## src/rtl/cmd_sequencer.sv

```systemverilog
// cmd_sequencer: strobed-command front-end FSM driving the converter
// precharge/ready/run/stop/discharge life-cycle.
module cmd_sequencer #(
  parameter int FREQ      = 50000,
  parameter int CHARGE_US = 100,
  parameter int DISCH_US  = 50
) (
  input  logic       clk,
  input  logic       rst,
  input  logic       i_strobe,
  input  logic [2:0] i_cmd,
  input  logic       i_stop_k,
  input  logic       i_fault,
  output logic       o_charge,
  output logic       o_ready,
  output logic       o_run,
  output logic [1:0] o_phase,
  output logic       o_stop,
  output logic       o_disch,
  output logic       o_fault,
  output logic       o_cmd_err
);
  localparam int CL = FREQ * CHARGE_US / 1000 - 1;
  localparam int DL = FREQ * DISCH_US / 1000 - 1;
  localparam int TW = $clog2(CL > DL ? CL : DL) + 1;
  localparam logic [TW-1:0] CLT = TW'(CL);
  localparam logic [TW-1:0] DLT = TW'(DL);

  typedef enum logic [2:0] {IDLE, CHARGE, READY, RUN, STOP, DISCH, FAULT} state_t;

  state_t        state_q, state_d;
  logic [2:0]    str_q, cmd1_q, cmd2_q, trk_q, trk_d, trk_exp;
  logic [1:0]    stp_q, flt_q, phase_q, phase_d;
  logic [TW-1:0] t_q, t_d;
  logic          frm_q, frm_d;
  logic          cmd_vld, nz, err, acc, armed, sel, cmd5, cmd6, stop_s, flt_s, expired;
  logic          charge_d, ready_d, run_d, stop_d, disch_d, fault_d, err_d;

  always_ff @(posedge clk or posedge rst)
    if (rst) begin
      str_q  <= '0;
      cmd1_q <= '0;
      cmd2_q <= '0;
      stp_q  <= '0;
      flt_q  <= '0;
    end else begin
      str_q  <= {str_q[1:0], i_strobe};
      cmd1_q <= i_cmd;
      cmd2_q <= cmd1_q;
      stp_q  <= {stp_q[0], i_stop_k};
      flt_q  <= {flt_q[0], i_fault};
    end

  assign cmd_vld = str_q[1] & ~str_q[2];
  assign stop_s  = stp_q[1];
  assign flt_s   = flt_q[1];
  assign nz      = |cmd2_q;
  assign err     = cmd_vld & nz & frm_q;
  assign acc     = cmd_vld & ~err;
  assign frm_d   = acc ? nz : frm_q;
  // arming sequence 7,0,7,0,1: even steps expect 7, odd steps expect 0, step 4 expects 1
  assign trk_exp = (trk_q == 3'd4) ? 3'd1 : trk_q[0] ? 3'd0 : 3'd7;
  assign armed   = acc & (trk_q == 3'd4) & (cmd2_q == 3'd1);
  assign trk_d   = !acc ? trk_q : armed ? 3'd0 : (cmd2_q == trk_exp) ? trk_q + 3'd1 :
                   (cmd2_q == 3'd7) ? 3'd1 : 3'd0;
  assign sel     = acc & ~armed & nz & (cmd2_q <= 3'd4);
  assign cmd5    = acc & (cmd2_q == 3'd5);
  assign cmd6    = acc & (cmd2_q == 3'd6);
  assign expired = t_q == '0;

  always_ff @(posedge clk or posedge rst)
    if (rst) begin
      state_q   <= IDLE;
      t_q       <= '0;
      frm_q     <= 1'b0;
      trk_q     <= '0;
      phase_q   <= '0;
      o_charge  <= 1'b0;
      o_ready   <= 1'b0;
      o_run     <= 1'b0;
      o_stop    <= 1'b0;
      o_disch   <= 1'b0;
      o_fault   <= 1'b0;
      o_cmd_err <= 1'b0;
    end else begin
      state_q   <= state_d;
      t_q       <= t_d;
      frm_q     <= frm_d;
      trk_q     <= trk_d;
      phase_q   <= phase_d;
      o_charge  <= charge_d;
      o_ready   <= ready_d;
      o_run     <= run_d;
      o_stop    <= stop_d;
      o_disch   <= disch_d;
      o_fault   <= fault_d;
      o_cmd_err <= err_d;
    end

  assign o_phase = phase_q;

  always_comb begin
    state_d = state_q;
    phase_d = phase_q;
    if (flt_s && state_q != FAULT) state_d = FAULT;
    else
      case (state_q)
        IDLE:    state_d = cmd5 ? CHARGE : armed ? DISCH : IDLE;
        CHARGE:  state_d = cmd6 ? STOP : expired ? READY : CHARGE;
        READY: begin
          if (sel && !stop_s) begin
            state_d = RUN;
            phase_d = cmd2_q[1:0] - 2'd1;
          end else state_d = cmd6 ? STOP : armed ? DISCH : READY;
        end
        RUN: begin
          if (stop_s || cmd6) state_d = STOP;
          else if (sel) phase_d = cmd2_q[1:0] - 2'd1;
        end
        STOP:    state_d = armed ? DISCH : (cmd5 && !stop_s) ? CHARGE : STOP;
        DISCH:   state_d = expired ? IDLE : DISCH;
        default: state_d = FAULT;
      endcase
    phase_d = (state_d == IDLE || state_d == DISCH || state_d == FAULT) ? 2'd0 : phase_d;
    t_d = (state_d == CHARGE && state_q != CHARGE) ? CLT :
          (state_d == DISCH && state_q != DISCH) ? DLT :
          (state_d == state_q && !expired) ? t_q - TW'(1) : '0;
  end

  always_comb begin
    charge_d = state_d == CHARGE;
    ready_d  = state_d == READY;
    run_d    = state_d == RUN;
    stop_d   = state_d == STOP;
    disch_d  = state_d == DISCH;
    fault_d  = state_d == FAULT;
    err_d    = err & (state_d != FAULT);
  end
endmodule

```

## config.mk

```make
export PLATFORM = ihp-sg13g2
export DESIGN_NAME = cmd_sequencer
export DESIGN_NICKNAME = d
export VERILOG_FILES = /design/src/rtl/cmd_sequencer.sv
export SDC_FILE = /design/constraint.sdc
export NUM_CORES = 1
export LEC_CHECK = 0
export ABC_AREA = 1
export BUFFER_PORTS_ARGS = -buffer_cell sg13g2_buf_2
export CAP_MARGIN = 20
export CORE_MARGIN = 20
export CORE_UTILIZATION = 36
export CTS_BUF_LIST = sg13g2_buf_8
export DETAILED_ROUTE_END_ITERATION = 8
export GPL_TIMING_DRIVEN = 0
export PLACE_DENSITY = 0.63
export SYNTH_ARGS = -nofsm -noshare
export SYNTH_HDL_FRONTEND = slang
export SYNTH_SLANG_ARGS = --single-unit
```

## constraint.sdc

```tcl
create_clock -name clk -period 4.1 [get_ports clk]
set_input_delay 0 -clock clk [delete_from_list [all_inputs] [get_ports clk]]
set_output_delay 0 -clock clk [all_outputs]
set_load 0.05 [all_outputs]
```

## ihp-sg13g2_excerpts/config.mk

```make
# Excerpt of ihp-sg13g2/config.mk
# A value set with ?= is a default, which the design's own settings replace.
export DONT_USE_CELLS += \
sg13g2_lgcp_1 \
sg13g2_sighold \
sg13g2_slgcp_1 \
sg13g2_dfrbp_2
export CORE_MARGIN ?= 17.5
export PLACE_DENSITY ?= 0.65
export MIN_ROUTING_LAYER    ?= Metal2
export MAX_ROUTING_LAYER    ?= Metal5
```

## ihp-sg13g2_excerpts/tech.lef

```lef
# Excerpt of ihp-sg13g2/lef/sg13g2_tech.lef
LAYER Metal1
  TYPE ROUTING ;
  DIRECTION HORIZONTAL ;
  PITCH 0.42 ;
  WIDTH 0.16 ;
END Metal1
LAYER Metal2
  TYPE ROUTING ;
  DIRECTION VERTICAL ;
  PITCH 0.48 ;
  WIDTH 0.20 ;
END Metal2
LAYER Metal3
  TYPE ROUTING ;
  DIRECTION HORIZONTAL ;
  PITCH 0.42 ;
  WIDTH 0.20 ;
END Metal3
LAYER Metal4
  TYPE ROUTING ;
  DIRECTION VERTICAL ;
  PITCH 0.48 ;
  WIDTH 0.20 ;
END Metal4
LAYER Metal5
  TYPE ROUTING ;
  DIRECTION HORIZONTAL ;
  PITCH 0.42 ;
  WIDTH 0.20 ;
END Metal5
# Excerpt of ihp-sg13g2/lef/sg13g2_stdcell.lef
SITE CoreSite
  CLASS CORE ;
  SIZE 0.48 BY 3.78 ;
END CoreSite
```

## ihp-sg13g2_excerpts/setRC.tcl

```tcl
# Excerpt of ihp-sg13g2/setRC.tcl
# Resistance in kohm and capacitance in pF, per um of wire. Final timing uses extracted values instead.
set_layer_rc -layer Metal2 -resistance 2.53519E-03 -capacitance 1.69121E-04
set_layer_rc -layer Metal3 -resistance 1.54329E-03 -capacitance 1.82832E-04
set_layer_rc -layer Metal4 -resistance 6.31424E-04 -capacitance 1.66454E-04
set_layer_rc -layer Metal5 -resistance 6.84051E-04 -capacitance 8.57431E-05
set_wire_rc -signal -resistance 2.07259E-03 -capacitance 1.73072E-04
set_wire_rc -clock -resistance 2.48603E-03 -capacitance 1.44812E-04
```

## ihp-sg13g2_excerpts/cells.lib

```liberty
/* Parts of the Liberty data used for synthesis and timing (excerpt, values as in the source).
   Cells: for some kinds of gate, the type with the most total area after synthesis (run 1). It also
   covers part of the worst setup path after layout (run 1). Some of that path's arcs have their
   delay table, in full. Everything else is left out. */
/* ihp-sg13g2/lib/sg13g2_stdcell_typ_1p20V_25C.lib */
library (sg13g2_stdcell_typ_1p20V_25C) {
  delay_model : table_lookup;
  capacitive_load_unit (1,pf);
  leakage_power_unit : "1pW";
  time_unit : "1ns";
  voltage_unit : "1V";
  input_threshold_pct_fall : 50;
  input_threshold_pct_rise : 50;
  nom_temperature : 25;
  nom_voltage : 1.2;
  output_threshold_pct_fall : 50;
  output_threshold_pct_rise : 50;
  slew_lower_threshold_pct_fall : 20;
  slew_lower_threshold_pct_rise : 20;
  slew_upper_threshold_pct_fall : 80;
  slew_upper_threshold_pct_rise : 80;
  operating_conditions (sg13g2_stdcell_typ_1p20V_25C) {
    process : 1;
    temperature : 25;
    voltage : 1.2;
  }
  lu_table_template (TIMING_DELAY_7x7ds1) {
    variable_1 : input_net_transition;
    variable_2 : total_output_net_capacitance;
  }
  cell (sg13g2_a21oi_2) {
    area : 14.5152;
    pin (Y) {
      direction : "output";
      function : "!((A1*A2)+B1)";
      max_capacitance : 0.6;
      timing () {
        related_pin : "A1";
        timing_sense : negative_unate;
        timing_type : combinational;
        cell_rise (TIMING_DELAY_7x7ds1) {
          index_1 ("0.0186, 0.0966, 0.174, 0.3294, 0.6408, 1.263, 2.5074");
          index_2 ("0.001, 0.0468, 0.078, 0.1296, 0.216, 0.36, 0.6");
          values ( \
            "0.0426892, 0.17852, 0.269002, 0.418546, 0.668609, 1.08553, 1.78121", \
            "0.0672979, 0.210893, 0.301835, 0.45173, 0.702437, 1.11971, 1.81559", \
            "0.0802396, 0.238021, 0.330107, 0.480263, 0.7311, 1.14825, 1.84389", \
            "0.0951889, 0.285704, 0.384, 0.537452, 0.789222, 1.20678, 1.90207", \
            "0.110399, 0.361723, 0.476112, 0.64425, 0.905577, 1.32634, 2.02224", \
            "0.124845, 0.46811, 0.612654, 0.813549, 1.10723, 1.55231, 2.25791", \
            "0.1438, 0.608124, 0.804323, 1.06648, 1.4228, 1.93615, 2.69882" \
          );
        }
      }
    }
    pin (A1) {
      direction : "input";
      capacitance : 0.00581304;
    }
    pin (A2) {
      direction : "input";
      capacitance : 0.00608028;
    }
    pin (B1) {
      direction : "input";
      capacitance : 0.00564011;
    }
  }
  cell (sg13g2_dfrbpq_1) {
    area : 48.9888;
    cell_leakage_power : 510.516;
    pin (Q) {
      direction : "output";
      function : "IQ";
      max_capacitance : 0.3;
    }
    pin (CLK) {
      direction : "input";
      capacitance : 0.00276968;
    }
    pin (D) {
      direction : "input";
      capacitance : 0.00141962;
    }
    pin (RESET_B) {
      direction : "input";
      capacitance : 0.00508666;
    }
    ff (IQ,IQN) {
      clear : "RESET_B'";
      clocked_on : "CLK";
      next_state : "D";
    }
  }
  cell (sg13g2_inv_1) {
    area : 5.4432;
    cell_leakage_power : 63.0032;
    pin (Y) {
      direction : "output";
      function : "!(A)";
      max_capacitance : 0.3;
    }
    pin (A) {
      direction : "input";
      capacitance : 0.00286745;
    }
  }
  cell (sg13g2_nand2_1) {
    area : 7.2576;
    cell_leakage_power : 81.2456;
    pin (Y) {
      direction : "output";
      function : "!(A*B)";
      max_capacitance : 0.3;
      timing () {
        related_pin : "B";
        timing_sense : negative_unate;
        timing_type : combinational;
        cell_fall (TIMING_DELAY_7x7ds1) {
          index_1 ("0.0186, 0.0966, 0.174, 0.3294, 0.6408, 1.263, 2.5074");
          index_2 ("0.001, 0.0234, 0.039, 0.0648, 0.108, 0.18, 0.3");
          values ( \
            "0.0350609, 0.128175, 0.191859, 0.297118, 0.473446, 0.766725, 1.25585", \
            "0.0596944, 0.16506, 0.229528, 0.335047, 0.5114, 0.805367, 1.2942", \
            "0.0739712, 0.196359, 0.264002, 0.370969, 0.547623, 0.84148, 1.33094", \
            "0.0923331, 0.247586, 0.323694, 0.43819, 0.618674, 0.913244, 1.40263", \
            "0.116725, 0.327295, 0.421046, 0.55329, 0.750662, 1.05624, 1.54838", \
            "0.151386, 0.445147, 0.56843, 0.735453, 0.970356, 1.31214, 1.83084", \
            "0.202186, 0.606791, 0.781096, 1.00635, 1.30755, 1.72415, 2.31785" \
          );
        }
      }
    }
    pin (A) {
      direction : "input";
      capacitance : 0.00288593;
    }
    pin (B) {
      direction : "input";
      capacitance : 0.00297812;
    }
  }
  cell (sg13g2_nor3_1) {
    area : 9.072;
    pin (Y) {
      direction : "output";
      function : "!(A+B+C)";
      max_capacitance : 0.3;
      timing () {
        related_pin : "C";
        timing_sense : negative_unate;
        timing_type : combinational;
        cell_rise (TIMING_DELAY_7x7ds1) {
          index_1 ("0.0186, 0.0966, 0.174, 0.3294, 0.6408, 1.263, 2.5074");
          index_2 ("0.001, 0.0234, 0.039, 0.0648, 0.108, 0.18, 0.3");
          values ( \
            "0.05497, 0.255903, 0.392517, 0.618077, 0.995398, 1.62475, 2.67217", \
            "0.079928, 0.28532, 0.42247, 0.648649, 1.02742, 1.6559, 2.70405", \
            "0.0963977, 0.315647, 0.452484, 0.678887, 1.0568, 1.68655, 2.73439", \
            "0.11943, 0.375461, 0.516709, 0.74326, 1.12112, 1.75048, 2.79877", \
            "0.152682, 0.473243, 0.633798, 0.873176, 1.25466, 1.88333, 2.93113", \
            "0.200094, 0.611651, 0.809913, 1.09075, 1.50509, 2.14683, 3.19143", \
            "0.268871, 0.802406, 1.05985, 1.41127, 1.91209, 2.6306, 3.7215" \
          );
        }
      }
    }
    pin (A) {
      direction : "input";
      capacitance : 0.00301098;
    }
    pin (B) {
      direction : "input";
      capacitance : 0.00302226;
    }
    pin (C) {
      direction : "input";
      capacitance : 0.00289876;
    }
  }
  cell (sg13g2_xnor2_1) {
    area : 14.5152;
    cell_leakage_power : 194.767;
    pin (Y) {
      direction : "output";
      function : "!(A^B)";
      max_capacitance : 0.3;
    }
    pin (A) {
      direction : "input";
      capacitance : 0.00562179;
    }
    pin (B) {
      direction : "input";
      capacitance : 0.00508831;
    }
  }
}
```

### Word level (Yosys, flattened, before mapping)

Index checks and enable logic that the tools add are counted.

* register bits: 43

* bitwise gates (word level): 15
* reductions and logical operators: 17
* magnitude comparators: 1
* eq/ne operators: 26
* add/sub/neg operators: 3
* mux-type cells: 27

Operators with widths (count)
* $mux 3: 15
* $mux 14: 3
* $eq 3x3->1 const B: 9
* $ne 3x3->1 const B: 6
* $pmux 3 s6: 1
* $logic_not 14->1: 1
* $sub 14x1->14 const B: 1
* $and 1x1->1: 12
* $eq 3x2->1 const B: 4
* $mux 2: 6
* $eq 3x1->1 const B: 3
* $eq 3x3->1: 2
* $logic_and 1x1->1: 6
* $logic_not 3->1: 2
* $reduce_and 5->1: 1
* $pmux 2 s2: 1
* $add 3x1->3 const B: 1
* $le 3x3->1 const B: 1
* $logic_or 1x1->1: 3
* $ne 3x1->1 const B: 1
* $not 1->1: 3
* $reduce_bool 3->1: 1
* $reduce_or 3->1: 1
* $logic_not 1->1: 2
* 3 further kinds: 3

### Logic depth before layout (Yosys ltp)

Gate-level depths: netlist (run 1).

* depth after elaboration: 21
* gate-level depth with buffers: 16

### Worst setup path before layout (run 1)

No wires, ideal clock.

* path kind: register to register
* from: register t_q[0]
* to: register t_q[12]
* stages on the path, launching flop included: 12
* buffers on the path: 0
* path slack: 2.648 ns
* data arrival time: 1.334 ns
* path through: dfrbpq_1 -> nor2_2 -> nand4_1 -> nor3_2 -> nand4_1 -> inv_1 -> a21oi_2 -> nor2_2 -> inv_4 -> nor3_2 -> inv_1 -> nand2_1

* elaborated cells on any way between the ends: 17
* those cells by class: add/sub (1); eq/ne (3); mux (8); reduce/logical (5)

RTL lines
* start, declared: RTL line 34 `logic [TW-1:0] t_q, t_d;`
* start signal, assigned: RTL line 87 `t_q <= t_d;`
* $logic_not 14->1 (*): RTL line 69 `assign expired = t_q == '0;`
* $mux 3 (*): RTL line 121 `DISCH: state_d = expired ? IDLE : DISCH;`
* $pmux 3 s6 (*): RTL line 107 `case (state_q)`
* $mux 3 (*): RTL line 105 `if (flt_s && state_q != FAULT) state_d = FAULT;`
* via state_d[2]: RTL line 31 `state_t state_q, state_d;`
* $eq 3x3->1: RTL line 127 `(state_d == state_q && !expired) ? t_q - TW'(1) : '0;`
* $logic_and 1x1->1: RTL line 127
* $mux 14: RTL line 127
* $mux 14: RTL line 126 `(state_d == DISCH && state_q != DISCH) ? DLT :`
* $mux 14 (*): RTL line 125 `t_d = (state_d == CHARGE && state_q != CHARGE) ? CLT :`
* via t_d[12]: RTL line 34

Mark *: on every way through the listed nets, which the timed path passes. The rest lies on a longest branch.
A chain may end at the register's enable or synchronous reset.

### Worst setup path after layout (run 1)

* from: register cmd2_q[0]
* to: register t_q[13]

* word-level cells in the longest chain between the ends: 20
* elaborated cells on any way between the ends: 40
* those cells by class: order compare (1); eq/ne (6); mux (14); bitwise (12); reduce/logical (7)

RTL lines
* start, declared: RTL line 32 `logic [2:0] str_q, cmd1_q, cmd2_q, trk_q, trk_d, trk_exp;`
* start signal, assigned: RTL line 49 `cmd2_q <= cmd1_q;`
* $reduce_or 3->1: RTL line 57 `assign nz = |cmd2_q;`
* $and 1x1->1 (2 in a row): RTL line 58 `assign err = cmd_vld & nz & frm_q;`
* $not 1->1: RTL line 59 `assign acc = cmd_vld & ~err;`
* $and 1x1->1: RTL line 59
* $and 1x1->1 (2 in a row): RTL line 63 `assign armed = acc & (trk_q == 3'd4) & (cmd2_q == 3'd1);`
* $not 1->1: RTL line 66 `assign sel = acc & ~armed & nz & (cmd2_q <= 3'd4);`
* $and 1x1->1 (3 in a row): RTL line 66
* $logic_and 1x1->1: RTL line 111 `if (sel && !stop_s) begin`
* $mux 3: RTL line 111
* $pmux 3 s6 (*): RTL line 107
* $mux 3 (*): RTL line 105
* $eq 3x3->1: RTL line 127
* $logic_and 1x1->1: RTL line 127
* $mux 14: RTL line 127
* $mux 14: RTL line 126
* $mux 14 (*): RTL line 125
* via t_d[13]: RTL line 34

Marks and branches as above.

### Cells and area after synthesis (run 1), for the excerpt's cell types

Cells by type
* dfrbpq_1: count 43, area 2106.5 um^2
* nand2_1: count 39, area 283.0 um^2
* inv_1: count 38, area 206.8 um^2
* xnor2_1: count 10, area 145.2 um^2
* nor3_1: count 11, area 99.8 um^2
* a21oi_2: count 2, area 29.0 um^2
* other types (16): count 92, area 901.8 um^2
* total: count 235, area 3772.1 um^2

### Slew, load and delay along the final worst setup path (run 1)

Loads are pin plus wire capacitance. Wire resistance can move a delay away from a plain table lookup.

* path kind: register to register
* clock arrival at the launching flip-flop: 0.1692 ns

Arcs
* dfrbpq_1: pins CLK->Q, edge in and out rise->fall, input wire delay 0.0000 ns, input transition 0.0265 ns, output load 0.0258 pF, cell delay 0.2181 ns
* nor2_2: pins A->Y, edge in and out fall->rise, input wire delay 0.0002 ns, input transition 0.0850 ns, output load 0.0216 pF, cell delay 0.1265 ns
* nand2_2: pins A->Y, edge in and out rise->fall, input wire delay 0.0001 ns, input transition 0.1106 ns, output load 0.0137 pF, cell delay 0.0856 ns
* a21oi_2: pins A1->Y, edge in and out fall->rise, input wire delay 0.0001 ns, input transition 0.0648 ns, output load 0.0099 pF, cell delay 0.0845 ns
* buf_2: pins A->X, edge in and out rise->rise, input wire delay 0.0001 ns, input transition 0.0793 ns, output load 0.0125 pF, cell delay 0.1030 ns
* buf_1: pins A->X, edge in and out rise->rise, input wire delay 0.0001 ns, input transition 0.0382 ns, output load 0.0354 pF, cell delay 0.1568 ns
* nand3_1: pins A->Y, edge in and out rise->fall, input wire delay 0.0003 ns, input transition 0.1495 ns, output load 0.0095 pF, cell delay 0.1416 ns
* a21oi_1: pins A2->Y, edge in and out fall->rise, input wire delay 0.0001 ns, input transition 0.1162 ns, output load 0.0036 pF, cell delay 0.1036 ns
* nand2_1: pins B->Y, edge in and out rise->fall, input wire delay 0.0000 ns, input transition 0.0641 ns, output load 0.0151 pF, cell delay 0.1123 ns
* nand2_1: pins A->Y, edge in and out fall->rise, input wire delay 0.0001 ns, input transition 0.1002 ns, output load 0.0036 pF, cell delay 0.0542 ns
* nand3_1: pins A->Y, edge in and out rise->fall, input wire delay 0.0000 ns, input transition 0.0438 ns, output load 0.0064 pF, cell delay 0.0858 ns
* nor2_2: pins B->Y, edge in and out fall->rise, input wire delay 0.0001 ns, input transition 0.0794 ns, output load 0.0146 pF, cell delay 0.0948 ns
* buf_1: pins A->X, edge in and out rise->rise, input wire delay 0.0001 ns, input transition 0.0835 ns, output load 0.0432 pF, cell delay 0.1984 ns
* nand2_2: pins B->Y, edge in and out rise->fall, input wire delay 0.0006 ns, input transition 0.1809 ns, output load 0.0240 pF, cell delay 0.1379 ns
* nor3_1: pins C->Y, edge in and out fall->rise, input wire delay 0.0001 ns, input transition 0.1048 ns, output load 0.0029 pF, cell delay 0.0991 ns

* data arrival time: 1.9734 ns
* required time: 4.1359 ns
* path slack: 2.1625 ns

==> metrics, run 1 <==
number of DRC markers in iteration 0=86; max-slew violations=0; Skew-Pair Late Insertion Delay=0.17 ns; number of diodes=0; Power Total=1153 uW; clock tree sinks=43; Register Area=2107 um^2; FP Rows=26; Die H=142.4 um; Die ar.=20270 um^2; DRC=0; final worst-path cycle share=47.26%; routed wire length=5483 um; r2r setup slk=2.16 ns; postcts setup bufs=0; worst slew pin tran=0.3228 ns; clk root buf=buf_8; multi-input logic area=1439 um^2; total iterations of the first detailed-routing run=4; TritonCTS clock tree=built; Rel. slew slack=87.12%; Top Ports=17; Fin. Hold Viols=0; setup tns final=0 ns; top cell type's share of synthesized area=55.84%; Crit path required time=4.14 ns; sequential-to-total area share from yosys stat=55.84%; core box area=10000 um^2; Cell variety after synth=22; Area contributors post-synth=dfrbpq_1 56%, nand2_1 7.5%, nand3_1 5.8%; H-tree Lvls=3; cells after synthesis=235; initial antenna violation count=0; Seq cells post-synth=43; I/O Buffers=16; Via density=5.655; clock power share=23.6%; share of layout cells above drive strength 1=16.01%; GRT Total Usage=4.122%; arrival time worst endpoint=1.97 ns; n_taps=0; GPL Wtd Cong=0.4762; critical path startpoint=cmd2_q[0]; # setup viols final=0; PwrDens=266.4 nW/um^2; sw frac=21.58%; max-cap check violation count=0; # nets final=286; synth cell count leaders=43 x dfrbpq_1, 39 x nand2_1, 38 x inv_1; via count of the first global-routing pass=1680; Reg2Reg Capture Point=t_q[13]; RR Startpoint=cmd2_q[0]; Synth area leader=dfrbpq_1; Worst setup EP type=flip-flop; Layout area overhead=14.72%; fmax=0.5161 GHz; Inst Count DP=261; Hold Crit Class=in2async; Yosys Warn Count=1; post-DR wirelength/cell=19.51 um; DP Wirelength=4195 um; grt total ovfl=0; Via Count=1589; Comb pwr share=17.5%; CP Capture Point=t_q[13]; Period minus WS final=1.938 ns; antenna violation net count after detailed routing=0; Setup CP Type=reg2reg; Starting Density=37.72%; unrepaired setup endpoints after global routing=no; Setup crit start kind=flip-flop; first-pass GRT wire length=9309 um; Metal3 Wirelength=2625 um; Top FF cell, synth=dfrbpq_1; Clock Tree Buf Depth=2; fin cells=281; DRT Metal2 WL=2781 um; Psw=248.8 uW; Int Pwr=903.7 uW; largest net degree at the start of global routing=9; status=complete, no violations; Synthesized Nets=243; Chip Width=142.4 um; Syn Area/Cell=16.05 um^2; Reg power frac=58.9%; Clock Pin Slew Worst Setup and Hold Paths=0.03 ns; Fillers=625; Metal4 Routed Length=76 um; cells on worst reg2reg path=14; worst-path fanout max=8; clk_skew=0.002584 ns; pins over their fanout limit=0; Cell Area, Synth=3772 um^2; Leak Pwr=0.3722 uW; Peak VDD IR=2.279 mV; most common cell in the netlist=dfrbpq_1; CTS buffer count=9
## worst min-delay path by stage
stage,from,end,slack (ns),cells past startpoint
floorplan,i_cmd[0],cmd1_q[0],0.03,0
global placement,i_cmd[0],cmd1_q[0],0.09,1
detailed placement,i_cmd[1],cmd1_q[1],0.09,1
CTS,rst,t_q[13],0.1,2
global route,rst,t_q[13],0.11,2
finish,rst,t_q[13],0.1,2
## registers in the layout, summed over array words and instances, names as in the netlist
name,cells
cmd1_q,3
cmd2_q,3
flt_q,2
frm_q,1
o_charge,1
o_cmd_err,1
o_disch,1
o_fault,1
o_phase,2
o_ready,1
o_run,1
o_stop,1
state_q,3
stp_q,2
str_q,3
t_q,14
trk_q,3
## layout make-up
cell class / count / share of cell area [%]
flip-flops and latches: 43 / 48.68
multi-input cells: 152 / 33.25
repair buffers: 32 / 7.296
inverters: 39 / 5.031
clock buffers: 9 / 4.906
clock inverters: 5 / 0.6289
plain buffers: 1 / 0.2096
## layout by cell type (no fill, tap or decap)
| master | instances |
|---|---|
| nor3_1 | 11 |
| xnor2_1 | 10 |
| nor2_2 | 5 |
| dlygate4sd3_1 | 6 |
| a21oi_2 | 2 |
| nor2b_2 | 1 |
| nor2_1 | 14 |
| nor4_2 | 1 |
| inv_4 | 1 |
| buf_1 | 10 |
| inv_1 | 43 |
| nand3_1 | 24 |
| nand2b_1 | 5 |
| a21oi_1 | 12 |
| nand2_2 | 6 |
| o21ai_1 | 8 |
| nor4_1 | 1 |
| nor3_2 | 3 |
| a21o_1 | 3 |
| nand4_1 | 6 |
| nand2_1 | 39 |
| mux2_1 | 1 |
| buf_2 | 17 |
| buf_8 | 9 |
| dfrbpq_1 | 43 |
## metal layers
layer | vias to the layer above | track usage, % | share of wire, %
Metal1 | 884 | - | -
Metal2 | 688 | 10.18 | 51
Metal3 | 17 | 6.717 | 48
Metal4 | 0 | 0 | 1.4
Metal5 | - | 0 | 0
## timing repair
item / 4_1_cts / 5_1_grt
hold buffers: 6 / 0
hold endpoints to repair: 6 / 0
gates resized for setup: 0 / 0
## critical path, stage by stage, from the launching register on
cell      delay (ns)
dfrbpq_1        0.22
nor2_2          0.13
nand2_2         0.09
a21oi_2         0.08
buf_2           0.10
buf_1           0.16
nand3_1         0.14
a21oi_1         0.10
nand2_1         0.11
nand2_1         0.05
nand3_1         0.09
nor2_2          0.09
buf_1           0.20
nand2_2         0.14
nor3_1          0.10
## cell families after synthesis
logic type,share of synthesized area [%]
mux,0.4810
xor+xnor,3.848
buf+inv,6.013
flops,55.84
simple gates,27.22
compound gates,6.590
## per-stage QoR
step | worst slack, ns | util [%] | hold WS [ns] | instance area, um^2
CTS | 2.158 | 43.27 | 0.09976 | 4327
finish | 2.162 | 43.27 | 0.09549 | 4327
detailed placement | 2.173 | 39.89 | 0.09121 | 3990
floorplan | 2.648 | - | 0.03223 | 3772
global placement | 2.342 | 39.17 | 0.09109 | 3917
global route | 1.957 | 43.27 | 0.1064 | 4327
## power groups by stage
stage	combinational (uW)	sequential, uW	clock (uW)
3_5_place_dp	197	685	0
2_1_floorplan	154	684	0
4_1_cts	204	679	279
3_3_place_gp	191	684	0
6_report	202	679	272
5_1_grt	227	684	295
(Power assumes the default switching activity.)
==> run 2, diff against run 1 <==
==> constraint.sdc (replaced) <==
create_clock -name clk -period 2 [get_ports clk]
set_input_delay 0 -clock clk [delete_from_list [all_inputs] [get_ports clk]]
set_output_delay 0 -clock clk [all_outputs]
set_load 0.05 [all_outputs]
==> metrics, run 2 (synthesis gave the netlist of run 1 again) <==
FP Rows=26 (unchanged); GRT Total Usage=4.122% (unchanged); Fin. Hold Viols=0 (unchanged); share of layout cells above drive strength 1=17.38% (+1.4 points); Power Total=2376 uW (+110%); Chip Width=142.4 um (unchanged); Skew-Pair Late Insertion Delay=0.17 ns (about the same); max-cap check violation count=0 (unchanged); Setup crit start kind=flip-flop; arrival time worst endpoint=1.84 ns (-0.13 ns); fmax=0.5556 GHz (+7.7%); Buf/Inv on CP=3 (unchanged); total iterations of the first detailed-routing run=4 (unchanged); Fillers=622 (-0.48%); GPL Wtd Cong=0.4762 (unchanged); worst slew pin tran=0.3255 ns (+0.002703 ns); DRC=0 (unchanged); initial antenna violation count=0 (unchanged); Largest register FFs=14 (unchanged); Hold Crit Class=in2async; # setup viols final=0 (unchanged); CTS buffer count=9 (unchanged); via count of the first global-routing pass=1680 (unchanged); RR Startpoint=cmd2_q[0]; Register Area=2107 um^2 (unchanged); CP max-delay cell=dfrbpq_1; unrepaired setup endpoints after global routing=no; Leak Pwr=0.3715 uW (-0.19%); PwrDens=546.4 nW/um^2 (+110%); Via Count=1598 (+0.57%); clock tree sinks=43 (unchanged); final worst-path cycle share=89.99% (+43 points); # nets final=287 (+0.35%); clk root buf=buf_8; worst hold slack=0.09627 ns (+0.0007815 ns); first-pass GRT wire length=9309 um (unchanged); number of DRC markers in iteration 0=90 (+4.7%); status=complete, no violations; H-tree Lvls=3 (unchanged); largest net degree at the start of global routing=9 (unchanged); I/O Buffers=16 (unchanged); Most flops, register=t_q; Period minus WS final=1.800 ns (-0.1377 ns); core box area=10000 um^2 (unchanged); max-slew violations=0 (unchanged); DP Wirelength=4195 um (unchanged); TritonCTS clock tree=built; clk_skew=0.002174 ns (-0.0004106 ns); Starting Density=37.72% (unchanged); worst-path fanout max=8 (unchanged); post-DR wirelength/cell=19.60 um (+0.46%); Die ar.=20270 um^2 (unchanged); Worst setup EP type=flip-flop; Top Ports=17 (unchanged); grt total ovfl=0 (unchanged); routed wire length=5528 um (+0.82%); Via density=5.667 (+0.21%); number of diodes=0 (unchanged); multi-input logic area=1439 um^2 (unchanged); most frequent cells in the layout=43 x inv_1, 43 x dfrbpq_1, 39 x nand2_1; Peak VDD IR=4.690 mV (+110%); Crit path required time=2.04 ns (-2.10 ns); CP Cell Sequence=nor2_2, nand2_2, a21oi_2, buf_2, buf_2, nand3_1, a21oi_1, nand2_1, nand2_1, nand3_1, nor2_2, buf_2, nand2_2, nor3_1; pins over their fanout limit=0 (unchanged); Clock Tree Buf Depth=2 (unchanged); Setup CP Type=reg2reg; delay of the slowest critical-path stage=0.22 ns (about the same); Die H=142.4 um (unchanged); Clock Pin Slew Worst Setup and Hold Paths=0.03 ns (about the same); most used cell, CP=buf_2; critical path startpoint=cmd2_q[0]; Rel. slew slack=87.02% (-0.11 points); CP delay by family, top=simple AND/OR/NAND/NOR gates; n_taps=0 (unchanged); antenna violation net count after detailed routing=0 (unchanged); setup tns final=0 ns (unchanged); Layout area overhead=15.25%
run 2: final cells by class:
cell class	instances	area share [%]
Sequential cell	43	48.46
Multi-Input combinational cell	152	33.10
Timing Repair Buffer	33	7.721
Inverter	39	5.008
Clock buffer	9	4.883
Clock inverter	5	0.6260
Buffer	1	0.2087
run 2: metal layers:
metal	wire [um]	part of all wire, %	vias to the layer above	global-route usage (%)
Metal5	0	0	-	0
Metal4	81	1.5	0	0
Metal3	2612	47	15	6.717
Metal2	2833	51	694	10.18
Metal1	-	-	889	-
run 2: report_power, final:
group	switching (uW)	internal [uW]	total, uW
Sequential	49.5	1340	1390
Clock	217	338	555
Combinational	244	184	428
run 2: metrics by stage:
step	util [%]	setup WS [ns]	cell area [um^2]	cells
floorplan	-	0.5484	3772	235
global placement	39.17	0.2419	3917	251
detailed placement	39.89	0.07305	3990	261
CTS	43.27	0.05797	4327	281
global route	43.47	0.01157	4347	282
finish	43.47	0.2002	4347	282
run 2: worst paths after layout:
path	depth (start not counted)	end	slack (ns)
min in group clk	0	cmd2_q[2]	0.19
min	2	t_q[13]	0.1
min reg2reg	0	cmd2_q[2]	0.19
max reg2reg	14	t_q[13]	0.20
max	14	t_q[13]	0.20
max in group asynchronous	4	t_q[10]	1.36
run 2: timing repair:
action	CTS	global route
endpoints found under the setup margin	0	14
resized for setup	0	3
setup buffers	0	1
hold buffers	6	0
endpoints found under the hold margin	6	0
==> run 3, diff against run 2 <==
--- a/config.mk
+++ b/config.mk
@@ -8,6 +8,7 @@
 export ABC_AREA = 1
 export BUFFER_PORTS_ARGS = -buffer_cell sg13g2_buf_2
 export CAP_MARGIN = 20
+export CORE_ASPECT_RATIO = 1.2
 export CORE_MARGIN = 20
 export CORE_UTILIZATION = 36
 export CTS_BUF_LIST = sg13g2_buf_8
==> constraint.sdc (replaced) <==
create_clock -name clk -period 2.3 [get_ports clk]
set_input_delay 0 -clock clk [delete_from_list [all_inputs] [get_ports clk]]
set_output_delay 0 -clock clk [all_outputs]
set_load 0.05 [all_outputs]
==> metrics, run 3 (synthesis gave the netlist of run 1 again) <==
Top Ports=17 (unchanged); Chip Width=133.4 um (-6.3%); grt total ovfl=0 (unchanged); largest net degree at the start of global routing=9 (unchanged); Psw=444.3 uW (-13%); Int Pwr=1611 uW (-14%); max-cap check violation count=0 (unchanged); clock power share=23.4% (about the same); antenna violation net count after detailed routing=0 (unchanged); Metal4 Routed Length=107 um (+32%); fmax=0.5094 GHz (-8.3%); post-DR wirelength/cell=19.61 um (about the same); DRT Metal2 WL=2846 um (+0.46%); pins over their fanout limit=0 (unchanged); # setup viols final=0 (unchanged); most frequent cells in the layout=43 x inv_1, 43 x dfrbpq_1, 39 x nand2_1; Clock Pin Slew Worst Setup and Hold Paths=0.03 ns (about the same); number of diodes=0 (unchanged); Leak Pwr=0.3667 uW (-1.3%); number of DRC markers in iteration 0=64 (-29%); I/O Buffers=16 (unchanged); GPL Wtd Cong=0.4731 (-0.65%); Metal3 Wirelength=2556 um (-2.1%); sw frac=21.61% (+0.10 points); Worst setup EP type=flip-flop; routed wire length=5511 um (-0.31%); setup tns final=0 ns (unchanged); fin cells=281 (-0.35%); clk root buf=buf_8; Inst Count DP=261 (unchanged); Register Area=2107 um^2 (unchanged); CTS buffer count=9 (unchanged); clock tree sinks=43 (unchanged); Largest register FFs=14 (unchanged); Power Total=2056 uW (-13%); max-slew violations=0 (unchanged); H-tree Lvls=3 (unchanged); GRT Total Usage=4.081% (-0.040 points); Comb pwr share=17.8% (-0.2 points); Via density=5.651 (-0.27%); Crit path required time=2.34 ns (+0.30 ns); total iterations of the first detailed-routing run=4 (unchanged); Hold Crit Class=in2async; core box area=9856 um^2 (-1.5%); # nets final=286 (-0.35%); Clock Tree Buf Depth=2 (unchanged); Reg power frac=58.9% (+0.3 points); Fin. Hold Viols=0 (unchanged); Setup CP Type=reg2reg; pre-CTS WS=0.3592 ns (+0.2861 ns); status=complete, no violations; initial antenna violation count=0 (unchanged); Setup WS post-layout=0.3369 ns (+0.1367 ns); multi-input logic area=1439 um^2 (unchanged); Skew-Pair Late Insertion Delay=0.17 ns (about the same); FP Rows=28 (+7.7%); share of layout cells above drive strength 1=16.01% (-1.4 points); Fillers=602 (-3.2%); Layout area overhead=14.72%; Period minus WS final=1.963 ns (+0.1633 ns); Starting Density=38.27% (+0.56 points); postcts setup bufs=0 (unchanged); DRC=0 (unchanged); worst slew pin tran=0.2960 ns (-0.02956 ns); Via Count=1588 (-0.63%); Rel. slew slack=88.20% (+1.2 points); n_taps=0 (unchanged); Peak VDD IR=3.423 mV (-27%); worst-path fanout max=8 (unchanged); via count of the first global-routing pass=1649 (-1.8%); PwrDens=475.0 nW/um^2 (-13%); Die ar.=20300 um^2 (+0.17%); first-pass GRT wire length=9230 um (-0.85%); Most flops, register=t_q; final worst-path cycle share=85.35% (-4.6 points); unrepaired setup endpoints after global routing=no; arrival time worst endpoint=2.00 ns (+0.16 ns); TritonCTS clock tree=built; Setup crit start kind=flip-flop; Die H=152.1 um (+6.9%); DP Wirelength=4199 um (+0.11%); clk_skew=0.003913 ns (+0.001739 ns)
==> run 3: cell count changes in the layout (fill, tap and decap cells not counted), sizes merged <==
cell	before	now
buf	37	36
==> run 3: worst max-delay path, cell delays in order (launching register included) <==
cell	delay, ns
dfrbpq_1	0.22
nor2_2	0.13
nand2_2	0.09
a21oi_2	0.09
buf_2	0.11
buf_1	0.16
nand3_1	0.14
a21oi_1	0.11
nand2_1	0.12
nand2_1	0.05
nand3_1	0.09
nor2_2	0.10
buf_1	0.19
nand2_2	0.15
nor3_1	0.10
==> run 3: metrics by stage <==
stage	utilization (%)	hold WS [ns]	cell area [um^2]
floorplan	-	0.03223	3772
global placement	39.75	0.09104	3917
detailed placement	40.48	0.09108	3990
CTS	43.91	0.1767	4327
global route	43.91	0.1884	4327
finish	43.91	0.1785	4327
==> run 3: worst paths after layout <==
path	from	cells past startpoint	slack (ns)	end
setup reg to reg	cmd2_q[0]	14	0.34	t_q[13]
hold reg to reg	cmd1_q[2]	0	0.19	cmd2_q[2]
max in group asynchronous	rst	5	1.57	cmd1_q[0]
hold / removal	rst	3	0.18	trk_q[1]
min in group clk	cmd1_q[2]	0	0.19	cmd2_q[2]
setup / recovery	cmd2_q[0]	14	0.34	t_q[13]
==> run 3: power groups by stage <==
| stage | Combinational (uW) | Sequential, uW | Clock, uW |
|---|---|---|---|
| floorplan | 275 | 1220 | 0 |
| global placement | 340 | 1220 | 0 |
| detailed placement | 356 | 1220 | 0 |
| CTS | 366 | 1210 | 494 |
| global route | 412 | 1220 | 522 |
| finish | 365 | 1210 | 481 |
==> run 3: what timing repair did <==
item | CTS | global route
resized for setup | 0 | 0
endpoints found under the setup margin | 0 | 0
hold buffers | 6 | 0
endpoints found under the hold margin | 6 | 0
==> run 3: area by class of cell <==
type / instances / share of cell area [%]
buffer: 1 / 0.2096
clock inverter: 5 / 0.6289
inverter: 39 / 5.031
timing repair buffer: 32 / 7.296
multi-input combinational: 152 / 33.25
sequential: 43 / 48.68
clock buffer: 9 / 4.906
==> run 3: per-layer routing <==
layer | vias to the layer above | share of wire (%) | track usage, %
Metal5 | - | 0 | 0
Metal4 | 0 | 1.9 | 0
Metal3 | 16 | 46 | 6.817
Metal2 | 684 | 52 | 9.831
Metal1 | 888 | - | -
